==> src/rtl/lcd_pkg.sv <==
// Shared constants, command classes and address stepping for the HD44780 bus monitor.
package lcd_pkg;

  typedef enum logic [1:0] {INIT8, HI, LO} lcd_state_e;

  typedef enum logic [3:0] {
    NOP, CLR, HOME, ENTRY, DISP, SHIFT, FUNC, CGRAM, DDRAM
  } cmd_e;

  localparam logic [7:0]   SPACE     = 8'h20;
  localparam logic [6:0]   ROW1_BASE = 7'h00;
  localparam logic [6:0]   ROW2_BASE = 7'h40;
  localparam logic [6:0]   ROW1_END  = 7'h27;
  localparam logic [6:0]   ROW2_END  = 7'h67;
  localparam int           ROW_CHARS = 16;
  localparam logic [127:0] BLANK_ROW = {ROW_CHARS{SPACE}};

  // The highest set bit of a command byte selects its class.
  function automatic cmd_e cmd_class(input logic [7:0] b);
    cmd_e c;
    if (b[7])      c = DDRAM;
    else if (b[6]) c = CGRAM;
    else if (b[5]) c = FUNC;
    else if (b[4]) c = SHIFT;
    else if (b[3]) c = DISP;
    else if (b[2]) c = ENTRY;
    else if (b[1]) c = HOME;
    else if (b[0]) c = CLR;
    else           c = NOP;
    return c;
  endfunction

  // DDRAM address walk: each line is 40 bytes; the two lines chain into a ring.
  function automatic logic [6:0] step_addr(input logic [6:0] a, input logic up);
    logic [6:0] n;
    if (up) begin
      if (a == ROW1_END)      n = ROW2_BASE;
      else if (a == ROW2_END) n = ROW1_BASE;
      else                    n = a + 7'd1;
    end else begin
      if (a == ROW2_BASE)      n = ROW1_END;
      else if (a == ROW1_BASE) n = ROW2_END;
      else                     n = a - 7'd1;
    end
    return n;
  endfunction

endpackage

==> src/rtl/lcd_bus_sync.sv <==
// Two-flop synchronizer for the LCD bus plus E falling-edge detection.
module lcd_bus_sync (
  input  logic       clk,
  input  logic       reset_n,
  input  logic       e,
  input  logic       rs,
  input  logic       rw,
  input  logic [3:0] d,
  output logic       fall,
  output logic       rs_s,
  output logic       rw_s,
  output logic [3:0] d_s
);

  // Bus packed as {e, rs, rw, d} so all lines see identical delay.
  logic [6:0] s1, s2;
  logic       prev_e;

  always_ff @(posedge clk) begin
    if (!reset_n) begin
      s1     <= '0;
      s2     <= '0;
      prev_e <= 1'b0;
    end else begin
      s1     <= {e, rs, rw, d};
      s2     <= s1;
      prev_e <= s2[6];
    end
  end

  assign fall = ~s2[6] & prev_e;
  assign rs_s = s2[5];
  assign rw_s = s2[4];
  assign d_s  = s2[3:0];

endmodule

==> src/rtl/lcd_bus_monitor.sv <==
// Decodes HD44780 4-bit bus writes and mirrors the two visible 16-char rows.
module lcd_bus_monitor
  import lcd_pkg::*;
(
  input  logic         clk,
  input  logic         reset_n,
  input  logic         LCD_E,
  input  logic         LCD_RS,
  input  logic         LCD_RW,
  input  logic [3:0]   LCD_D,
  output logic [127:0] row_A,
  output logic [127:0] row_B,
  output logic         disp_on,
  output logic         bus_4bit,
  output logic         byte_valid,
  output logic         byte_rs,
  output logic [7:0]   byte_data
);

  logic       fall, rs_s, rw_s;
  logic [3:0] d_s;

  lcd_bus_sync u_sync (
    .clk     (clk),
    .reset_n (reset_n),
    .e       (LCD_E),
    .rs      (LCD_RS),
    .rw      (LCD_RW),
    .d       (LCD_D),
    .fall    (fall),
    .rs_s    (rs_s),
    .rw_s    (rw_s),
    .d_s     (d_s)
  );

  lcd_state_e state, state_nx;
  logic [3:0] hi_q;
  logic [6:0] addr;
  logic       inc, cg;

  // Read strobes never advance the nibble phase.
  logic       stb;
  logic [7:0] byte_w;
  cmd_e       cls;

  assign stb    = fall & ~rw_s;
  assign byte_w = {hi_q, d_s};
  assign cls    = cmd_class(byte_w);

  always_ff @(posedge clk) begin
    if (!reset_n) state <= INIT8;
    else          state <= state_nx;
  end

  always_comb begin
    state_nx = state;
    if (stb) begin
      case (state)
        INIT8:   if (d_s == 4'h2) state_nx = HI;
        HI:      state_nx = LO;
        LO:      state_nx = (!rs_s && cls == FUNC && byte_w[4]) ? INIT8 : HI;
        default: state_nx = INIT8;
      endcase
    end
  end

  always_ff @(posedge clk) begin
    if (!reset_n) begin
      row_A      <= BLANK_ROW;
      row_B      <= BLANK_ROW;
      disp_on    <= 1'b0;
      bus_4bit   <= 1'b0;
      byte_valid <= 1'b0;
      byte_rs    <= 1'b0;
      byte_data  <= '0;
      hi_q       <= '0;
      addr       <= ROW1_BASE;
      inc        <= 1'b1;
      cg         <= 1'b0;
    end else begin
      byte_valid <= 1'b0;
      if (stb) begin
        case (state)
          INIT8: if (d_s == 4'h2) bus_4bit <= 1'b1;
          HI:    hi_q <= d_s;
          LO: begin
            byte_valid <= 1'b1;
            byte_rs    <= rs_s;
            byte_data  <= byte_w;
            if (!rs_s) begin
              case (cls)
                CLR: begin
                  row_A <= BLANK_ROW;
                  row_B <= BLANK_ROW;
                  addr  <= ROW1_BASE;
                  inc   <= 1'b1;
                end
                HOME:  addr    <= ROW1_BASE;
                ENTRY: inc     <= byte_w[1];
                DISP:  disp_on <= byte_w[2];
                SHIFT: if (!byte_w[3]) addr <= step_addr(addr, byte_w[2]);
                FUNC:  if (byte_w[4]) bus_4bit <= 1'b0;
                CGRAM: cg <= 1'b1;
                DDRAM: begin
                  addr <= byte_w[6:0];
                  cg   <= 1'b0;
                end
                default: ;
              endcase
            end else if (!cg) begin
              // Only the first 16 cells of each line are visible.
              if (addr[6:4] == 3'b000)
                row_A[(ROW_CHARS - 1 - int'(addr[3:0])) * 8 +: 8] <= byte_w;
              else if (addr[6:4] == 3'b100)
                row_B[(ROW_CHARS - 1 - int'(addr[3:0])) * 8 +: 8] <= byte_w;
              addr <= step_addr(addr, inc);
            end
          end
          default: ;
        endcase
      end
    end
  end

endmodule

==> config.mk <==
export PLATFORM = ihp-sg13g2
export DESIGN_NAME = lcd_bus_monitor
export DESIGN_NICKNAME = d
export VERILOG_FILES = /design/src/rtl/lcd_pkg.sv /design/src/rtl/lcd_bus_sync.sv /design/src/rtl/lcd_bus_monitor.sv
export SDC_FILE = /design/constraint.sdc
export NUM_CORES = 1
export LEC_CHECK = 0
export ABC_CLOCK_PERIOD_IN_PS = 1300
export CAP_MARGIN = 15
export CORE_ASPECT_RATIO = 2
export CORE_MARGIN = 20
export CORE_UTILIZATION = 40
export CTS_BUF_LIST = sg13g2_buf_8 sg13g2_buf_16
export CTS_CLUSTER_DIAMETER = 60
export DETAILED_ROUTE_END_ITERATION = 7
export DONT_BUFFER_PORTS = 1
export GPL_ROUTABILITY_DRIVEN = 0
export HOLD_SLACK_MARGIN = 0.08
export MAX_ROUTING_LAYER = Metal4
export SLEW_MARGIN = 10
export SYNTH_ARGS = -nofsm -noshare
export SYNTH_HDL_FRONTEND = slang
export SYNTH_HIERARCHICAL = 1
export SYNTH_SLANG_ARGS = --single-unit
==> constraint.sdc <==
create_clock -name clk -period 1.3 [get_ports clk]
set_input_delay 0.195 -clock clk [delete_from_list [all_inputs] [get_ports clk]]
set_output_delay 0.195 -clock clk [all_outputs]
set_load 0.05 [all_outputs]
# == Yosys cells after proc, flatten, opt, wreduce, memory -nomap -nowiden ==
# Cells that the tools add are included.
# totals
register_bits,298
word_cells,112
# classes
n_addsub,4
n_eq_ne,24
n_shift,2
mux,39
bitwise_logic,5
n_reduce_logical,23
# ops
cell,count
$mux W128,8
$bwmux W128,2
$shift A8 B33 Y128 const A,1
$shiftx A8 B33 Y128,1
$mux W7,9
$neg A8 Y33,1
$pmux W7 S3,1
$eq A4 B3 Y1 const B,4
$ne A2 B2 Y1 const B,8
$eq A7 B7 Y1 const B,2
$eq A4 B2 Y1 const B,3
$mux W3,4
$reduce_and A4 Y1,3
$reduce_and A6 Y1,2
$reduce_and A5 Y1,2
$reduce_and A2 Y1,4
$reduce_bool A2 Y1,4
$add A7 B1 Y7 const B,1
$eq A7 B6 Y1 const B,1
$logic_not A7 Y1,1
$mux W1,7
$sub A7 B1 Y7 const B,1
$mux W2,3
$pmux W1 S2,3
other kinds (17),21

# == Longest topological paths before layout ==
# Gate-level depths: netlist (run 1).
# logic_depth
word_depth,13
mapped_depth,11
depth_no_buf,7

# == Cells and area by module ==
# The synthesis (run 1) kept the hierarchy.
# by_module_without_submodules
module,instances,cells_per_inst,area_per_inst_um2,seq_area_each_um2
lcd_bus_monitor,1,1396,24898.7,13863.8
lcd_bus_sync,1,37,939.9,734.8

# == Worst setup path after synthesis (run 1) ==
# Ideal clock, no wire load.
# synth_path
path_type,register to register
from,register hi_q[3]
to,register row_B[117]
setup_time_ps,118
arrival_ps,1215
required_ps,1182
setup_slack_ps,-33
stages_incl_launch_ff,11
n_path_buf,4
synth_period_minus_slack_ps,1333
path_cell_list,dfrbpq_1 > buf_8 > nor3_2 > nand4_1 > buf_4 > nor3_2 > or2_1 > buf_8 > nand2_2 > buf_8 > mux2_1
# synth_via
elab_chain_cells,6
elab_cells_between_ends,10
cone_classes,1 x eq/ne; 1 x shift; 6 x mux; 2 x reduce/logical
# synth_lines
element,line_no,source
start: declaration,lcd_bus_monitor.sv:37,logic [3:0] hi_q;
start signal: assignment,lcd_bus_monitor.sv:85,HI: hi_q <= d_s;
$shiftx A8 B33 Y128,lcd_bus_monitor.sv:115,row_B[(ROW_CHARS - 1 - int'(addr[3:0])) * 8 +: 8] <= byte_w;
$bwmux W128,lcd_bus_monitor.sv:115,
$mux W128,lcd_bus_monitor.sv:114,else if (addr[6:4] == 3'b100)
$mux W128,lcd_bus_monitor.sv:112,if (addr[6:4] == 3'b000)
$mux W128,lcd_bus_monitor.sv:110,end else if (!cg) begin
$mux W128,lcd_bus_monitor.sv:90,if (!rs_s) begin
end signal: indexed assignment,lcd_bus_monitor.sv:115,
end: declaration,lcd_bus_monitor.sv:12,"output logic [127:0] row_B,"
# Several ways; a longest one is shown, not always the timed one. The select of a mux whose other input is x is not followed.
# A chain may end at the register's enable or synchronous reset.

# == Worst setup path after layout (run 1) ==
# layout_path
from,register u_sync.prev_e
to,register row_B[32]
# layout_via
elab_chain_cells,3
# layout_lines
element,line_no,source
start: declaration,lcd_bus_sync.sv:17,logic prev_e;
start signal: assignment,lcd_bus_sync.sv:27,prev_e <= s2[6];
$and A1 B1 Y1,lcd_bus_sync.sv:31,assign fall = ~s2[6] & prev_e;
named net fall,lcd_bus_monitor.sv:20,"logic fall, rs_s, rw_s;"
$and A1 B1 Y1,lcd_bus_monitor.sv:46,assign stb = fall & ~rw_s;
$reduce_and A6 Y1 (no source line),-,
# The timed path passes the listed nets, and every way through them passes these cells.

==> key figures, run 1 <==
Die
  – FP Rows: 94
  – Area of the core: 0.06379 mm²
  – Well Taps: 0
  – Die height: 399.4 µm
  – Number of I/O pins: 277
  – Starting density of the core: 40.51%
  – Die X: 219.7 µm
  – Die ar.: 0.08776 mm²

Final layout
  – Util after Layout: 51.67%
  – Final nets: 1,940
  – Area delta synth->final: 27.56%
  – Antenna diodes: 0
  – Share of layout cells above drive strength 1: 14.60%

Clock network
  – Root buffer cell: buf_16
  – Cts bufs inserted: 48
  – Clock buffer depth: 3
  – Sink Count: 298
  – CTS tree: done
  – Clk Latency, worst-skew pair: 0.27 ns
  – H-tree Lvls: 3
  – CTS clk-pin slew, worst paths: 0.03 ns

Timing
  – Final Skew: 0.007771 ns
  – Final min period: 1.441 ns
  – Worst-margin pin slew: 0.3267 ns
  – Fmax: 0.6941 GHz
  – Final period util: 110.8%
  – Hold slack: 0.04250 ns
  – Setup ws final: -0.1407 ns
  – Max Transition Viols Final: 0
  – RSZ-0062 raised after global routing: yes
  – Post-Route Setup TNS: -21.18 ns
  – Final hold violations: 0
  – Final setup viols: 263
  – Rel. slew slack: 86.97%
  – Max-fanout violation count: 0

Drt
  – Post-DR vias/cell: 5.839
  – DRT Pass-1 Iters: 5
  – Aggregate routed wire length: 63,930 µm
  – Vias: 11,320
  – Drt initial violations: 615
  – Final ANT Viol Nets: 0
  – WL/cell: 32.99 µm
  – Drt drc: 0

Outcome
  – Failing checks: setup timing
  – Outcome: finished, violations left

Logic synthesis
  – Synth top area cells: dfrbpq_1 (56%), mux2_1 (7.9%), o21ai_1 (5.1%)
  – Gate Count Post-Synth: 1,433
  – Count leader, synth: dfrbpq_1
  – Post-synth top area cell: dfrbpq_1
  – Top cell type's share of synthesized area: 56.50%
  – Post-synth top cells: dfrbpq_1 (298), o21ai_1 (146), nand3_1 (145)
  – Syn avg cell area: 18.03 µm²
  – Post-synthesis cell area: 0.02584 mm²
  – #FFs+latches synth: 298
  – Top_reg_cell synth: dfrbpq_1
  – Yosys warns: 4
  – Yosys cell types: 37
  – Post-synthesis sequential area ratio: 56.50%

GRT
  – Total Routing Usage GR: 13.12%
  – First-pass GRT wire length: 91,840 µm
  – Largest net degree at the start of global routing: 282
  – Vias in the first global route: 11,320
  – Global route overflow: 0
  – Initial antenna violation count: 0

Setup path
  – Worst r2r path cells: 12
  – Critical Path Sink Type: flip-flop
  – Crit Path Class: reg2reg
  – Crit path DAT: 1.59 ns
  – Critical path peak fanout: 6
  – Setup crit start: u_sync/prev_e
  – Setup crit start kind: flip-flop
  – R2R setup slack: -0.14 ns
  – Data required, critical path: 1.45 ns
  – Reg2reg end: row_B[32]
  – FF-to-FF Start: u_sync/prev_e

Placement
  – Port Buffers: 0
  – DP Wirelength: 49,310 µm

Pwr
  – Leak: 2142 nW
  – VDD IR max: 0.01261 V
  – Pwr dens: 639.7 mW/mm²

Min path
  – Hold Path Cell Cnt: 1
  – Hold EP: u_sync/s1[2]
  – Hold Startpoint: reset_n
  – Hold Path Class: in2reg

Job
  – Max Cap Violations: 0
-- routing by layer --
metal   global-route usage (%)  routed length [µm]  up-vias
Metal1                       -                   -     5777
Metal2                   25.32               35200     5186
Metal3                   13.57               26020      353
Metal4                  0.3391                2713        0
Metal5                       -                   0        -
-- cell usage in the layout (no fill, tap or decap), drive strengths merged, types with 5 or more instances in the layout --
cell	Yosys	layout
a21oi	52	52
and2	143	143
nand3	145	145
a221oi	5	5
buf	142	336
nor2	91	91
nand2	109	109
mux2	113	113
or2	50	50
dfrbpq	298	298
dlygate4sd3	0	8
nand4	8	8
nor4	6	6
nand2b	49	49
inv	9	16
a22oi	9	9
nor3	18	18
tiehi	2	298
nor2b	12	12
o21ai	146	146
a21o	6	6
-- power breakdown --
| part | switching, mW | internal (mW) |
|---|---|---|
| registers | 0.0126 | 12.3 |
| clock network | 2.84 | 5.61 |
| logic | 0.225 | 0.0931 |
-- timing repair --
action | CTS | global route
endpoints found under the hold margin | 7 | 0
resized for setup | 99 | 39
endpoints found under the setup margin | 262 | 274
cloned | 0 | 0
setup buffers | 35 | 9
pin swaps | 40 | 23
hold buffers | 8 | 0
-- worst max path at each step --
| stage | depth (start not counted) | slack [ns] | to |
|---|---|---|---|
| floorplan | 10 | -0.03 | row_B[117] |
| global placement | 10 | -0.33 | row_A[24] |
| detailed placement | 10 | -0.32 | row_A[28] |
| CTS | 11 | -0.13 | row_B[59] |
| global route | 11 | -0.25 | row_B[59] |
| finish | 12 | -0.14 | row_B[32] |
-- area by class of cell --
type	count	area, µm²
clock buffer	50	2268
clock inverter	7	39.92
fill	3522	30830
inverter	9	48.99
multi-input combinational	982	10090
sequential	298	14610
tie	298	2163
timing repair buffer	294	3749
-- metrics by stage --
stage	total power [mW]	instance area [µm²]	setup slack [ns]	instances
after floorplan	12.66	28020	-0.03309	1729
after CTS	21.13	32670	-0.1345	1933
after detailed placement	12.68	29370	-0.3247	1835
after global routing	21.52	32960	-0.2504	1938
final	21.08	32960	-0.1407	1938
after global placement	12.68	29370	-0.3345	1835
-- cell families after synthesis --
logic type	count (synthesis)	synth area share (%)
compound gates	218	7.927
simple gates	643	21.97
flops	298	56.50
mux	113	7.935
other cells	2	0.05618
buf+inv	151	5.168
xor+xnor	8	0.4494
-- registers in the layout, indices dropped and copies added (netlist names) --
register / count
row_A: 128
byte_rs: 1
inc: 1
u_sync/prev_e: 1
cg: 1
byte_data: 8
byte_valid: 1
state: 2
addr: 7
hi_q: 4
bus_4bit: 1
u_sync/s2: 7
disp_on: 1
u_sync/s1: 7
row_B: 128
-- critical path, stage by stage (launching register included) --
cell and delay (ns):
dfrbpq_1 0.18, nor2b_2 0.11, nor2b_2 0.14, buf_2 0.11
buf_1 0.08, a22oi_1 0.08, nor3_2 0.09, buf_2 0.12
o21ai_1 0.08, buf_4 0.12, buf_8 0.08, nand2b_1 0.08
nand2_1 0.04
(Power assumes the default switching activity.)
==> run 2: changes to the inputs <==
--- a/config.mk
+++ b/config.mk
@@ -6,7 +6,6 @@
 export NUM_CORES = 1
 export LEC_CHECK = 0
 export ABC_CLOCK_PERIOD_IN_PS = 1300
-export CAP_MARGIN = 15
 export CORE_ASPECT_RATIO = 2
 export CORE_MARGIN = 20
 export CORE_UTILIZATION = 40
@@ -17,6 +16,7 @@
 export GPL_ROUTABILITY_DRIVEN = 0
 export HOLD_SLACK_MARGIN = 0.08
 export MAX_ROUTING_LAYER = Metal4
+export SETUP_SLACK_MARGIN = 0.2
 export SLEW_MARGIN = 10
 export SYNTH_ARGS = -nofsm -noshare
 export SYNTH_HDL_FRONTEND = slang
==> run 2 against run 1 <==
Compared with the run above: the flow still finishes with violations (setup timing); final area rose by 2.7%; worst hold slack better by 0.032 ns; clock power rose by 2.5%; maximum frequency down 5.8%; critical path type unchanged; critical endpoint is now row_B[31]; largest cell class unchanged; highest routed layer unchanged.
==> key figures, run 2 (synthesis results as in run 1) <==
Outcome
  – Outcome: finished, violations left
  – Failing checks: setup timing

Pwr
  – Pwr dens: 630.8 mW/mm²
  – Leak: 2103 nW
  – VDD IR max: 0.02447 V

Final layout
  – Antenna diodes: 0
  – Share of layout cells above drive strength 1: 17.07%
  – Commonest cells after routing, fill and taps aside: tiehi (298), dfrbpq_1 (292), buf_1 (151)
  – Final Cell Area: 0.03384 mm²
  – Top flop regs: row_A: 128 flops, row_B: 128 flops, byte_data: 8 flops
  – Area of the multi-input gates: 0.01021 mm²
  – Fillers: 3,486
  – Reg area: 0.01461 mm²
  – Final nets: 1,985
  – Area delta synth->final: 30.97%
  – Non-Filler Instances: 1,980
  – Commonest non-fill, non-tap cell in the layout: tiehi

Placement
  – DP Wirelength: 50,780 µm
  – Post-place instance area: 0.02972 mm²
  – Setup WS pre-CTS: -0.3371 ns
  – Placed Instances: 1,845
  – Port Buffers: 0

GRT
  – Total Routing Usage GR: 13.57%
  – Initial antenna violation count: 0
  – Largest net degree at the start of global routing: 282
  – Vias in the first global route: 11,600
  – Global route overflow: 0
  – First-pass GRT wire length: 94,340 µm

Timing
  – Final period util: 117.6%
  – Worst-margin pin slew: 0.3430 ns
  – Final hold violations: 0
  – Fmax: 0.6538 GHz
  – Final Skew: 0.007995 ns
  – Max-fanout violation count: 0
  – Final min period: 1.529 ns
  – Final setup viols: 273
  – Rel. slew slack: 86.32%
  – Post-Route Setup TNS: -44.32 ns
  – Setup ws final: -0.2294 ns
  – Hold slack: 0.07450 ns
  – Max Transition Viols Final: 0
  – RSZ-0062 raised after global routing: yes

Setup path
  – Data required, critical path: 1.45 ns
  – Reg2reg end: row_B[31]
  – Setup crit start kind: flip-flop
  – Crit path DAT: 1.68 ns
  – Critical Path Sink Type: flip-flop
  – Crit Path Class: reg2reg
  – Worst r2r path cells: 13
  – R2R setup slack: -0.23 ns
  – Critical path peak fanout: 6
  – FF-to-FF Start: u_sync/prev_e

Die
  – Number of I/O pins: 277
  – Die X: 219.7 µm
  – FP Rows: 94
  – Starting density of the core: 40.51%
  – Well Taps: 0
  – Area of the core: 0.06379 mm²
  – Die height: 399.4 µm
  – Die ar.: 0.08776 mm²

Drt
  – WL/cell: 33.14 µm
  – Vias: 11,440
  – Drt initial violations: 744
  – Post-DR vias/cell: 5.775
  – Routed wire length on Metal4: 3758 µm
  – Final ANT Viol Nets: 0
  – Metal3 WL: 27,200 µm
  – Drt drc: 0
  – DRT Pass-1 Iters: 5
  – Aggregate routed wire length: 65,610 µm
  – Metal2 wire length: 34,650 µm

Clock network
  – CTS tree: done
  – Clock buffer depth: 3
  – CTS clk-pin slew, worst paths: 0.03 ns
  – Root buffer cell: buf_16
  – Clk Latency, worst-skew pair: 0.27 ns
  – Cts bufs inserted: 49
  – H-tree Lvls: 3
  – Sink Count: 298

Min path
  – Hold Path Class: in2reg
  – Hold EP: u_sync/s2[1]
  – Hold Path Cell Cnt: 1
  – Hold Startpoint: reset_n

Job
  – Max Cap Violations: 0
[run 2: per-layer routing]
| metal | GRT usage [%] | vias to the layer above | part of all wire [%] |
|---|---|---|---|
| Metal1 | - | 5859 | - |
| Metal2 | 25.31 | 5141 | 53 |
| Metal5 | - | - | 0 |
| Metal3 | 14.37 | 435 | 41 |
| Metal4 | 0.8077 | 0 | 5.7 |
[run 2: power breakdown]
group | switching (mW) | internal (mW)
Sequential | 0.0137 | 12.3
Combinational | 0.239 | 0.137
Clock | 2.83 | 5.83
[run 2: worst max-delay path by stage]
stage	startpoint	endpoint	slack (ns)
floorplan	hi_q[3]	row_B[117]	-0.03
global route	u_sync/prev_e	row_A[25]	-0.34
detailed placement	u_sync/prev_e	row_A[28]	-0.34
finish	u_sync/prev_e	row_B[31]	-0.23
CTS	u_sync/prev_e	row_B[2]	-0.14
global placement	u_sync/prev_e	row_A[26]	-0.30
[run 2: area by class of cell]
type / count / share of cell area [%]
Clock inverter: 3 / 0.06434
Inverter: 9 / 0.1501
Sequential cell: 298 / 43.17
Tie cell: 298 / 6.391
Multi-Input combinational cell: 982 / 30.18
Clock buffer: 52 / 6.970
Timing Repair Buffer: 338 / 13.08
[run 2: repair_timing]
item                                    CTS  global route
endpoints found under the setup margin  276           282
hold endpoints to repair                  7             0
setup buffers                            50            16
pin swaps                                41            18
hold buffers                             14             0
resized for setup                        99            51
[run 2: metrics by stage]
step | power [mW] | utilization (%)
after global placement | 12.69 | 46.59
after global routing | 21.81 | 53.06
final | 21.35 | 53.06
after floorplan | 12.67 | -
after CTS | 21.41 | 52.32
after detailed placement | 12.70 | 46.59
[run 2: worst max-delay path: stages (launching register included)]
cell      delay (ns)
dfrbpq_1        0.17
nor2b_2         0.10
nor2b_2         0.13
buf_1           0.09
nand3_1         0.13
buf_4           0.13
nor2_2          0.06
buf_2           0.09
buf_8           0.07
o21ai_1         0.10
buf_4           0.13
buf_8           0.08
nand3_1         0.05
o21ai_1         0.06
